[src/rtl/cov_sequencer_if.sv]
// Sequencer <-> ICA control / datapath bundle.
// master = sequencer side, slave = controller/datapath side.
interface cov_sequencer_if #(
  parameter int ADDR_W = 10
);
  logic              GO;
  logic              Div_done;
  logic              Sample_rd;
  logic [ADDR_W-1:0] Sample_addr;
  logic              Acc_clr;
  logic              En_Multi;
  logic              En_acc;
  logic              En_div;
  logic              Cov_busy;
  logic              Cov_done;
  logic              Cov_err;

  modport master (
    input  GO,
    input  Div_done,
    output Sample_rd,
    output Sample_addr,
    output Acc_clr,
    output En_Multi,
    output En_acc,
    output En_div,
    output Cov_busy,
    output Cov_done,
    output Cov_err
  );

  modport slave (
    output GO,
    output Div_done,
    input  Sample_rd,
    input  Sample_addr,
    input  Acc_clr,
    input  En_Multi,
    input  En_acc,
    input  En_div,
    input  Cov_busy,
    input  Cov_done,
    input  Cov_err
  );
endinterface

[src/rtl/cov_sequencer.sv]
// Covariance run sequencer: clear, stream, drain, divide.
// All outputs are registered from the next state.
module cov_sequencer #(
  parameter int N_SAMPLES   = 1024,
  parameter int ADDR_W      = 10,
  parameter int MUL_LAT     = 2,
  parameter int DIV_TIMEOUT = 64
) (
  input logic             CLK,
  input logic             RST,
  cov_sequencer_if.master bus
);
  localparam int TW = $clog2(DIV_TIMEOUT + 1);
  localparam logic [ADDR_W-1:0] LAST = ADDR_W'(N_SAMPLES - 1);
  localparam logic [TW-1:0] TMAX = TW'(DIV_TIMEOUT);

  typedef enum logic [2:0] {
    IDLE, CLEAR, STREAM, DRAIN, DIVIDE, DONE
  } state_t;

  state_t            state, state_d;
  logic [ADDR_W-1:0] addr, addr_d;
  logic [TW-1:0]     tcnt, tcnt_d;
  logic [MUL_LAT:0]  dl;
  logic              rd, rd_d;
  logic              clr, clr_d;
  logic              div, div_d;
  logic              busy, busy_d;
  logic              done, done_d;
  logic              err, err_d;
  logic              pipe_empty;

  // Only the en_acc tap may still be set when DRAIN may leave.
  assign pipe_empty = (dl[MUL_LAT-1:0] == '0);

  // State register.
  always_ff @(posedge CLK) begin
    if (RST) state <= IDLE;
    else     state <= state_d;
  end

  // Next state and next registered outputs.
  always_comb begin
    state_d = state;
    unique case (state)
      IDLE:    if (bus.GO) state_d = CLEAR;
      CLEAR:   state_d = STREAM;
      STREAM:  if (addr == LAST) state_d = DRAIN;
      DRAIN:   if (pipe_empty) state_d = DIVIDE;
      DIVIDE: begin
        if (bus.Div_done)     state_d = DONE;
        else if (tcnt == TMAX) state_d = IDLE;
      end
      DONE:    state_d = IDLE;
      default: state_d = IDLE;
    endcase

    rd_d   = (state_d == STREAM);
    clr_d  = (state_d == CLEAR);
    div_d  = (state_d == DIVIDE) && (state != DIVIDE);
    done_d = (state_d == DONE);
    err_d  = (state == DIVIDE) && (state_d == IDLE);
    busy_d = (state_d == CLEAR) || (state_d == STREAM) ||
             (state_d == DRAIN) || (state_d == DIVIDE);

    addr_d = addr;
    if (state_d == CLEAR)
      addr_d = '0;
    else if (state == STREAM && state_d == STREAM)
      addr_d = addr + ADDR_W'(1);

    tcnt_d = '0;
    if (state == DIVIDE && state_d == DIVIDE)
      tcnt_d = tcnt + TW'(1);
  end

  // Output, counter and enable delay-line registers.
  always_ff @(posedge CLK) begin
    if (RST) begin
      addr <= '0;
      tcnt <= '0;
      dl   <= '0;
      rd   <= 1'b0;
      clr  <= 1'b0;
      div  <= 1'b0;
      busy <= 1'b0;
      done <= 1'b0;
      err  <= 1'b0;
    end else begin
      addr <= addr_d;
      tcnt <= tcnt_d;
      dl   <= {dl[MUL_LAT-1:0], rd};
      rd   <= rd_d;
      clr  <= clr_d;
      div  <= div_d;
      busy <= busy_d;
      done <= done_d;
      err  <= err_d;
    end
  end

  assign bus.Sample_rd   = rd;
  assign bus.Sample_addr = addr;
  assign bus.Acc_clr     = clr;
  assign bus.En_Multi    = dl[0];
  assign bus.En_acc      = dl[MUL_LAT];
  assign bus.En_div      = div;
  assign bus.Cov_busy    = busy;
  assign bus.Cov_done    = done;
  assign bus.Cov_err     = err;
endmodule

[src/flat_wrapper.sv]
// flat-port wrapper written by rule: the top's interface ports become plain ports
module cov_sequencer_flat 
#(
  parameter int N_SAMPLES   = 1024,
  parameter int ADDR_W      = 10,
  parameter int MUL_LAT     = 2,
  parameter int DIV_TIMEOUT = 64
)
  (CLK, RST, bus_GO, bus_Div_done, bus_Sample_rd, bus_Sample_addr, bus_Acc_clr, bus_En_Multi, bus_En_acc, bus_En_div, bus_Cov_busy, bus_Cov_done, bus_Cov_err);
  cov_sequencer_if #(.ADDR_W(ADDR_W)) bus_i ();
  input logic CLK;
  input logic RST;
  input wire logic [$bits(bus_i.GO)-1:0] bus_GO;
  input wire logic [$bits(bus_i.Div_done)-1:0] bus_Div_done;
  output wire logic [$bits(bus_i.Sample_rd)-1:0] bus_Sample_rd;
  output wire logic [$bits(bus_i.Sample_addr)-1:0] bus_Sample_addr;
  output wire logic [$bits(bus_i.Acc_clr)-1:0] bus_Acc_clr;
  output wire logic [$bits(bus_i.En_Multi)-1:0] bus_En_Multi;
  output wire logic [$bits(bus_i.En_acc)-1:0] bus_En_acc;
  output wire logic [$bits(bus_i.En_div)-1:0] bus_En_div;
  output wire logic [$bits(bus_i.Cov_busy)-1:0] bus_Cov_busy;
  output wire logic [$bits(bus_i.Cov_done)-1:0] bus_Cov_done;
  output wire logic [$bits(bus_i.Cov_err)-1:0] bus_Cov_err;
  assign bus_i.GO = bus_GO;
  assign bus_i.Div_done = bus_Div_done;
  assign bus_Sample_rd = bus_i.Sample_rd;
  assign bus_Sample_addr = bus_i.Sample_addr;
  assign bus_Acc_clr = bus_i.Acc_clr;
  assign bus_En_Multi = bus_i.En_Multi;
  assign bus_En_acc = bus_i.En_acc;
  assign bus_En_div = bus_i.En_div;
  assign bus_Cov_busy = bus_i.Cov_busy;
  assign bus_Cov_done = bus_i.Cov_done;
  assign bus_Cov_err = bus_i.Cov_err;
  cov_sequencer #(.N_SAMPLES(N_SAMPLES), .ADDR_W(ADDR_W), .MUL_LAT(MUL_LAT), .DIV_TIMEOUT(DIV_TIMEOUT)) u_core (.CLK(CLK), .RST(RST), .bus(bus_i));
endmodule
[config.mk]
export PLATFORM = asap7
export DESIGN_NAME = cov_sequencer_flat
export DESIGN_NICKNAME = d
export VERILOG_FILES = /design/src/rtl/cov_sequencer_if.sv /design/src/rtl/cov_sequencer.sv /design/src/flat_wrapper.sv
export SDC_FILE = /design/constraint.sdc
export NUM_CORES = 1
export LEC_CHECK = 0
export ABC_CLOCK_PERIOD_IN_PS = 220
export BUFFER_PORTS_ARGS = -buffer_cell BUFx2_ASAP7_75t_R
export CAP_MARGIN = 20
export CORE_AREA = 1 1 7.3 7.5
export CORNER = BC
export DETAILED_ROUTE_END_ITERATION = 16
export DIE_AREA = 0 0 8.3 8.5
export HOLD_SLACK_MARGIN = 10.0
export PLACE_DENSITY_LB_ADDON = 0.12
export SLEW_MARGIN = 10
export SYNTH_ARGS = -nofsm -noshare
export SYNTH_HDL_FRONTEND = slang
export SYNTH_SLANG_ARGS = --single-unit
export TNS_END_PERCENT = 1
[constraint.sdc]
# times in ps, capacitances in fF
create_clock -name CLK -period 220 [get_ports CLK]
set_input_delay 44 -clock CLK [delete_from_list [all_inputs] [get_ports CLK]]
set_output_delay 44 -clock CLK [all_outputs]
set_load 1 [all_outputs]
==> results.tsv, run 1 <==
metric	value	unit
cp-end-kind	register	
n_antenna_cell	0	
synthTopCellsByArea	DFFHQNx1 (45%), INVx1 (5.8%), AND3x1 (5.1%)	
yosysTopAreaCell	DFFHQNx1	
overflow	0	
yosys.area.top_type_share	0.450	
cts_made_buffers	5	
cts.repair.resized	0	
area_growth	20.8	%
peakVddDrop	4680	uV
synth-main-ff-cell	DFFHQNx1	
hp-start	bus_Div_done	
cts_hold_buf	0	
final_hold_viol_count	0	
drt_iter0_markers	3	
r2r_slack	26	ps
cpMaxStageDelayCell	DFFHQNx1	
worstPathCellList	OR4x1 -> OR5x1 -> AND3x2 -> AND5x2 -> AND2x2	
post-route-min-period	194	ps
ios	22	
clkTransAtPathRegs	20	ps
final.period_utilization	0.882	
htreeDepth	2	
tightestPinTransition	59.0	ps
io_buffers	21	
reg2reg_to	u_core.tcnt[1]$_SDFF_PP0_	
die-area	70.6	um2
synth_area_per_cell	0.132	um2
yosysUniqueCellTypes	28	
outcome	finished clean	
rsz0062_at_grt	no	
grt.total_usage	0.0586	
synthArstFlopShare	0	
place_congestion	0.511	
power.leakage	0.0137	uW
cts_tree	built	
slowest_delay	45	ps
yosys.cell_count.top_type	DFFHQNx1	
fill_cells	211	
die_w	8.30	um
hold_slack	22.4	ps
crit_arrival	230	ps
firstDrtPassIters	2	
seq_area_frac_synth	0.450	
clock_latency	36	ps
crit_start	u_core.bus.Sample_addr[2]$_SDFFE_PP0P_	
tns	0	ps
drive_above_1_share	0.324	
grt_max_degree	11	
die_h	8.50	um
fin_nets	176	
cts-root-buf	BUFx2	
grt_pass1_wl	523	um
report.final.setup_viol	0	
crit_type	register to register	
maxCapViolations	0	
synth.net_count	146	
maxSlewHeadroom	0.816	
total_power	415	uW
antenna_left	0	
worst_r2r_path_depth	5	
start_util	0.484	
post-cts-setup-buffer-count	0	
routedWlPerCell	1.34	um
clock-sinks	29	
grt_pass1_vias	1271	
coreArea	38.9	um2
wirelength	294	um
drv_slew	0	
drc	0	
synth.cell_area	18.8	um2
synthCells	142	
synth_common_cells	DFFHQNx1 (29), INVx1 (25), AND3x1 (11)	
required	256	ps
power_density	18300	mW/mm2
ys_warn_count	1	
rr_startpoint	u_core.bus.Sample_addr[2]$_SDFFE_PP0P_	
vias	1256	
dp_cells	211	
dp_hpwl	233	um
crit_end	u_core.tcnt[1]$_SDFF_PP0_	
skew	2.53	ps
synth_seq_cells	29	
rows	23	
min_path_type	input port to register	
cts_buffer_depth	2	
place_ws	22.5	ps
cp_max_fo	7	
max_freq	5150	MHz
start_kind	register	
fin_cells	219	
setup_slack	26.0	ps
viasPerCell	5.74	
## where the power goes
part / leakage, uW / switching, uW / internal [uW]
combinational: 0.00825 / 23.1 / 17.3
clock: 0.000718 / 70.0 / 97.2
sequential: 0.00477 / 3.21 / 204
total: 0.0137 / 96.3 / 319
## worst min-delay path by stage
stage,to,depth (start not counted),slack [ps]
final,u_core.bus.Cov_done$_SDFF_PP0_,2,22
after CTS,u_core.bus.Cov_done$_SDFF_PP0_,2,22
after global routing,u_core.bus.Cov_done$_SDFF_PP0_,2,21
after floorplan,u_core.dl[0]$_SDFF_PP0_,1,36
after detailed placement,u_core.dl[0]$_SDFF_PP0_,1,37
after global placement,u_core.dl[0]$_SDFF_PP0_,1,37
## cell families after synthesis
kind of cell,Yosys count,synth area share
XOR/XNOR,4,0.0349
buffers and inverters,29,0.0791
flip-flops,29,0.450
AO/OA/AOI/OAI,17,0.109
AND/OR/NAND/NOR,63,0.327
## worst max-delay path: cells and delay by family (launching register included)
| family | cells | cell delay, ps |
|---|---|---|
| AND/OR/NAND/NOR | 5 | 147 |
| flip-flops | 1 | 45 |
## stage by stage
stage | area [um2] | util
3_3_place_gp | 21.8 | 0.561
4_1_cts | 22.7 | 0.584
5_1_grt | 22.7 | 0.584
6_report | 22.7 | 0.584
3_5_place_dp | 21.8 | 0.561
2_1_floorplan | 18.8 | -
## flip-flops by register name, indices dropped and copies added (netlist names)
name / count
u_core.bus.Acc_clr: 1
u_core.bus.Cov_busy: 1
u_core.bus.Cov_done: 1
u_core.bus.Cov_err: 1
u_core.bus.En_div: 1
u_core.bus.Sample_addr: 10
u_core.bus.Sample_rd: 1
u_core.dl: 3
u_core.state: 3
u_core.tcnt: 7
## routing by layer
layer,wire length [um],up-vias,GRT usage
M7,0,-,0
M5,10,0,0.0224
M1,-,529,-
M2,119,650,0.124
M3,138,58,0.112
M6,0,0,0
M4,25,19,0.0286
## layout by cell type (no fill, tap or decap), types with 3 or more instances in the layout
master,n
OR4x1,5
AOI21x1,4
AND3x1,11
INVx1,25
OA21x2,3
BUFx2,27
NOR2x1,8
DFFHQNx1,29
OR5x1,3
AND2x2,9
OAI21x1,5
AND4x1,4
BUFx3,6
OR3x1,5
NAND2x1,10
## cell type report
type                    instances  area, um2  area share
well taps                      46       1.34      0.0591
repair buffers                 27       2.06      0.0905
clock buffers                   8      0.904      0.0398
inverters                      25       1.09      0.0481
multi-input cells              84       8.86       0.390
flip-flops and latches         29       8.46       0.372
No activity file was read; power rests on OpenSTA's default activity.
==> inputs of run 2 (changes only) <==
- ABC_AREA: not set -> 1
- CORE_AREA: 1 1 7.3 7.5 -> 1 1 7.9 8.1
- DIE_AREA: 0 0 8.3 8.5 -> 0 0 8.9 9.1
==> results.tsv, run 2 <==
metric	value	unit	change
outcome	finished clean		
placed_area	26.2	um2	+20%
drv_slew	0		unchanged
min_path_type	input port to register		
crit_type	register to register		
post-cts-setup-buffer-count	0		unchanged
yosysTopAreaCell	DFFHQNx1		
reg2reg_to	u_core.bus.Sample_addr[9]$_SDFFE_PP0P_		
clkTransAtPathRegs	20	ps	about the same
start_util	0.479		-0.00439
drive_above_1_share	0.302		-0.0217
power_density	14700	mW/mm2	-19%
yosysUniqueCellTypes	25		-11%
largest_reg_flops	10		unchanged
hold_path_depth	2		unchanged
viasPerCell	5.41		-5.7%
grt_max_degree	11		unchanged
die_h	9.10	um	+7.1%
report.final.setup_viol	0		unchanged
grt.total_usage	0.0567		-0.00183
drc	0		unchanged
die_w	8.90	um	+7.2%
fill_cells	283		+34%
cts_tree	built		
maxSlewHeadroom	0.751		-0.0649
cts-root-buf	BUFx2		
dp_hpwl	267	um	+15%
vias	1373		+9.3%
coreArea	48.1	um2	+24%
min_to	u_core.bus.Cov_busy$_SDFF_PP0_		
routedWlPerCell	1.28	um	-4.4%
ys_warn_count	1		unchanged
synth-main-ff-cell	DFFHQNx1		
tns	0	ps	unchanged
cts_buffer_depth	2		unchanged
area_growth	16.1	%	
final_cell_mix	INVx1 (29), DFFHQNx1 (29), BUFx2 (26)		
rows	26		+13%
cts.repair.resized	0		unchanged
antenna_left	0		unchanged
cp_max_fo	8		+1
grt_pass1_wl	563	um	+7.6%
fin_nets	207		+18%
cts_made_buffers	5		unchanged
cp-end-kind	register		
clock_latency	36	ps	about the same
fin_util	0.556		-0.0279
clock-sinks	29		unchanged
skew	3.03	ps	+0.497 ps
maxCapViolations	0		unchanged
place_ws	7.33	ps	-15.1 ps
start_kind	register		
peakVddDrop	2360	uV	-50%
synth_common_cells	DFFHQNx1 (29), INVx1 (29), NOR2x1 (22)		
synth.net_count	178		+22%
synth_area_per_cell	0.133	um2	about the same
worst_r2r_path_depth	8		+3
r2r_slack	6	ps	-19 ps
crit_start	u_core.state[0]$_SDFF_PP0_		
wirelength	326	um	+11%
yosys.area.top_type_share	0.367		-0.0830
grt_pass1_vias	1335		+5.0%
cpMaxStageDelayCell	DFFHQNx1		
cts_hold_buf	0		unchanged
crit_arrival	240	ps	+10 ps
final.period_utilization	0.971		+0.0886
synthArstFlopShare	0		unchanged
n_antenna_cell	0		unchanged
place_congestion	0.524		+2.7%
finalInstanceArea	26.8	um2	+18%
synthCells	174		+23%
drt_iter0_markers	4		+1
rr_startpoint	u_core.state[0]$_SDFF_PP0_		
io_buffers	21		unchanged
rsz0062_at_grt	no		
final_hold_viol_count	0		unchanged
worstPathCellList	NAND2x2 -> NOR2x2 -> AOI21x1 -> OAI21x1 -> NOR2x2 -> NAND2x2 -> OR2x2 -> AOI21x1		
power.leakage	0.0155	uW	+13%
die-area	81.0	um2	+15%
synth_seq_cells	29		unchanged
max_freq	4680	MHz	-9.1%
htreeDepth	2		unchanged
synthTopCellsByArea	DFFHQNx1 (37%), NOR2x1 (8.3%), NOR3x1 (6.3%)		
ios	22		unchanged
post-route-min-period	214	ps	+19.5 ps
seq_area_frac_synth	0.367		-0.0830
required	247	ps	-9 ps
synth.cell_area	23.1	um2	+23%
overflow	0		unchanged
slowest_delay	57	ps	+12 ps
firstDrtPassIters	2		unchanged
tightestPinTransition	79.7	ps	+20.8 ps
hp-start	RST		
setup_slack	6.49	ps	-19.5 ps
## run 2: power by group
group	internal (uW)	leakage, uW	total [uW]	switching, uW
Sequential	204	0.00477	208	4.22
Combinational	20.0	0.0103	60.7	40.7
Clock	61.1	0.000446	125	64.2
Total	285	0.0155	394	109
## run 2: worst max-delay path, delay by kind of cell, from the launching register on
family	cells	cell delay, ps
AO/OA/AOI/OAI	3	38
flip-flops	1	57
AND/OR/NAND/NOR	5	105
## run 2: kinds of logic (layout without fill, tap and decap cells)
family          Yosys count  after routing  share of synthesized area
buf+inv                  35             63                     0.0803
flops                    29             29                      0.367
simple gates             76             76                      0.370
xor+xnor                  8              8                     0.0556
compound gates           26             26                      0.127
## run 2: worst max path at each step
stage	endpoint	slack (ps)	cells past startpoint
2_1_floorplan	u_core.bus.Sample_addr[9]$_SDFFE_PP0P_	24	8
3_3_place_gp	u_core.bus.Sample_addr[9]$_SDFFE_PP0P_	9	8
3_5_place_dp	u_core.bus.Sample_addr[9]$_SDFFE_PP0P_	7	8
4_1_cts	u_core.bus.Sample_addr[9]$_SDFFE_PP0P_	7	8
5_1_grt	u_core.bus.Sample_addr[9]$_SDFFE_PP0P_	0.2	8
6_report	u_core.bus.Sample_addr[9]$_SDFFE_PP0P_	6	8
## run 2: metal layers
layer	up-vias	GRT usage	routed length, um
M6	0	0	0
M1	594	-	-
M3	49	0.116	162
M4	16	0.0272	25
M7	-	0	0
M5	0	0.0238	12
M2	714	0.110	126
## run 2: per-stage QoR
stage	cells	total power [uW]	hold WS, ps
final	254	394	23.3
after global routing	254	404	22.4
after CTS	254	397	23.4
after detailed placement	248	277	36.8
after global placement	248	277	36.3
after floorplan	174	268	36.0
## run 2: final cells by class
| type | instances | area (um2) | area share |
|---|---|---|---|
| multi-input combinational | 110 | 12.8 | 0.477 |
| inverter | 30 | 1.33 | 0.0496 |
| timing repair buffer | 27 | 2.11 | 0.0790 |
| tap | 52 | 1.52 | 0.0566 |
| clock buffer | 6 | 0.598 | 0.0223 |
| sequential | 29 | 8.46 | 0.316 |
==> inputs of run 3 (changes only) <==
- ABC_CLOCK_PERIOD_IN_PS: 220 -> 213
- PLACE_DENSITY: not set -> 0.83
- PLACE_DENSITY_LB_ADDON: 0.12 -> not set
- clock period: 220 -> 213 ps (I/O delays scaled with it)
==> results.tsv, run 3 (synthesis gave the netlist of run 2 again) <==
metric	value	unit	change
outcome	finished clean		
cts.repair.resized	0		unchanged
antenna_left	0		unchanged
die_h	9.10	um	unchanged
power.leakage	0.0156	uW	+0.65%
grt_pass1_wl	575	um	+2.1%
switching_share	0.290		+0.0129
clkTransAtPathRegs	19	ps	-2 ps
drc	0		unchanged
die-area	81.0	um2	unchanged
setup_slack	9.83	ps	+3.34 ps
skew	3.04	ps	+0.0117 ps
wirelength	325	um	-0.31%
start_util	0.479		unchanged
seqPwrFrac	0.541		+0.013
tightestPinTransition	77.7	ps	-1.97 ps
cp_max_fo	8		unchanged
fin_nets	209		+0.97%
rows	26		unchanged
share_comb_of_total_power	0.165		+0.011
cts_tree	built		
placed_area	26.3	um2	+0.67%
report.final.setup_viol	0		unchanged
grt_max_degree	12		+1
worstPathCellList	NAND2x2 -> NOR2x2 -> AOI21x1 -> OAI21x1 -> NOR2x2 -> NAND2x2 -> OR2x2 -> AOI21x1		
n_antenna_cell	0		unchanged
min_path_type	input port to register		
m4_length	22	um	-12%
io_buffers	21		unchanged
die_w	8.90	um	unchanged
seqCellArea	8.46	um2	unchanged
coreArea	48.1	um2	unchanged
slowest_delay	53	ps	-4 ps
htreeDepth	2		unchanged
clock-sinks	29		unchanged
drt_iter0_markers	8		+4
place_ws	10.5	ps	+3.19 ps
routedWlPerCell	1.26	um	-1.5%
drt-m2-wl	120	um	-4.8%
m3WireLength	167	um	+3.1%
crit_type	register to register		
peakVddDrop	2590	uV	+9.6%
final.period_utilization	0.954		-0.0167
rsz0062_at_grt	no		
power_density	14800	mW/mm2	+0.21%
cp_top_family	simple AND/OR/NAND/NOR gates		
start_kind	register		
overflow	0		unchanged
cts-root-buf	BUFx2		
multi_input_area	12.8	um2	unchanged
max_freq	4920	MHz	+5.1%
cts_hold_buf	0		unchanged
finalInstanceArea	26.9	um2	+0.49%
fill_cells	268		-5.3%
post-route-min-period	203	ps	-10.3 ps
power_frac_clock	0.294		-0.024
path_buf_inv	0		unchanged
final_hold_viol_count	0		unchanged
ios	22		unchanged
p_int	282	uW	-1.1%
viasPerCell	5.34		-1.2%
cp-end-kind	register		
cts_buffer_depth	2		unchanged
maxSlewHeadroom	0.757		+0.00614
tns	0	ps	unchanged
grt.total_usage	0.0579		+0.00116
p_sw	115	uW	+5.4%
area_growth	16.6	%	
clock_latency	37	ps	about the same
drv_slew	0		unchanged
crit_arrival	229	ps	-11 ps
firstDrtPassIters	3		+1
grt_pass1_vias	1400		+4.9%
cts_made_buffers	5		unchanged
dp_hpwl	266	um	-0.34%
vias	1373		unchanged
place_congestion	0.515		-1.8%
cpMaxStageDelayCell	DFFHQNx1		
required	239	ps	-8 ps
maxCapViolations	0		unchanged
final_cell_mix	INVx1 (29), DFFHQNx1 (29), BUFx2 (27)		
largest_reg_flops	10		unchanged
post-cts-setup-buffer-count	0		unchanged
drive_above_1_share	0.312		+0.0102
-- run 3: worst paths after layout --
kind                                                  from                                     end  slack [ps]  cells past startpoint
worst max register to register  u_core.state[0]$_SDFF_PP0_  u_core.bus.Sample_addr[9]$_SDFFE_PP0P_          10                      8
worst min register to register     u_core.dl[1]$_SDFF_PP0_                 u_core.dl[2]$_SDFF_PP0_          36                      1
worst max-delay path            u_core.state[0]$_SDFF_PP0_  u_core.bus.Sample_addr[9]$_SDFFE_PP0P_          10                      8
worst min-delay path                                   RST          u_core.bus.Cov_busy$_SDFF_PP0_          23                      2
-- run 3: per-stage QoR --
stage          utilization  instances  power (uW)  hold slack (ps)
2_1_floorplan            -        174         276             36.0
3_3_place_gp         0.547        250         288             36.7
3_5_place_dp         0.547        250         289             37.2
4_1_cts              0.559        257         399             22.4
5_1_grt              0.559        257         408             20.7
6_report             0.559        257         397             22.6
-- run 3: layout make-up --
type / count / area share
sequential: 29 / 0.314
inverter: 30 / 0.0493
multi-input combinational: 110 / 0.474
timing repair buffer: 29 / 0.0851
clock buffer: 7 / 0.0206
tap: 52 / 0.0564
-- run 3: routing by layer --
layer  part of all wire  GRT usage  vias up
M2                 0.37      0.109      717
M6                    0          0        0
M1                    -          -      599
M3                 0.51      0.118       39
M5                0.043     0.0282        0
M4                0.068     0.0277       18
M7                    0          0        -
-- run 3: power groups by stage --
stage	logic, uW	clock network [uW]	registers [uW]
6_report	65.6	117	215
5_1_grt	68.7	125	215
4_1_cts	66.2	119	215
3_5_place_dp	66.0	0	223
3_3_place_gp	65.3	0	222
2_1_floorplan	54.6	0	222
-- run 3: worst register-to-register path, delay by kind of cell, from the launching register on --
kind / cells / stage delay (ps)
AOI/OAI and AO/OA: 3 / 37
DFF: 1 / 53
and+or+nand+nor: 5 / 103
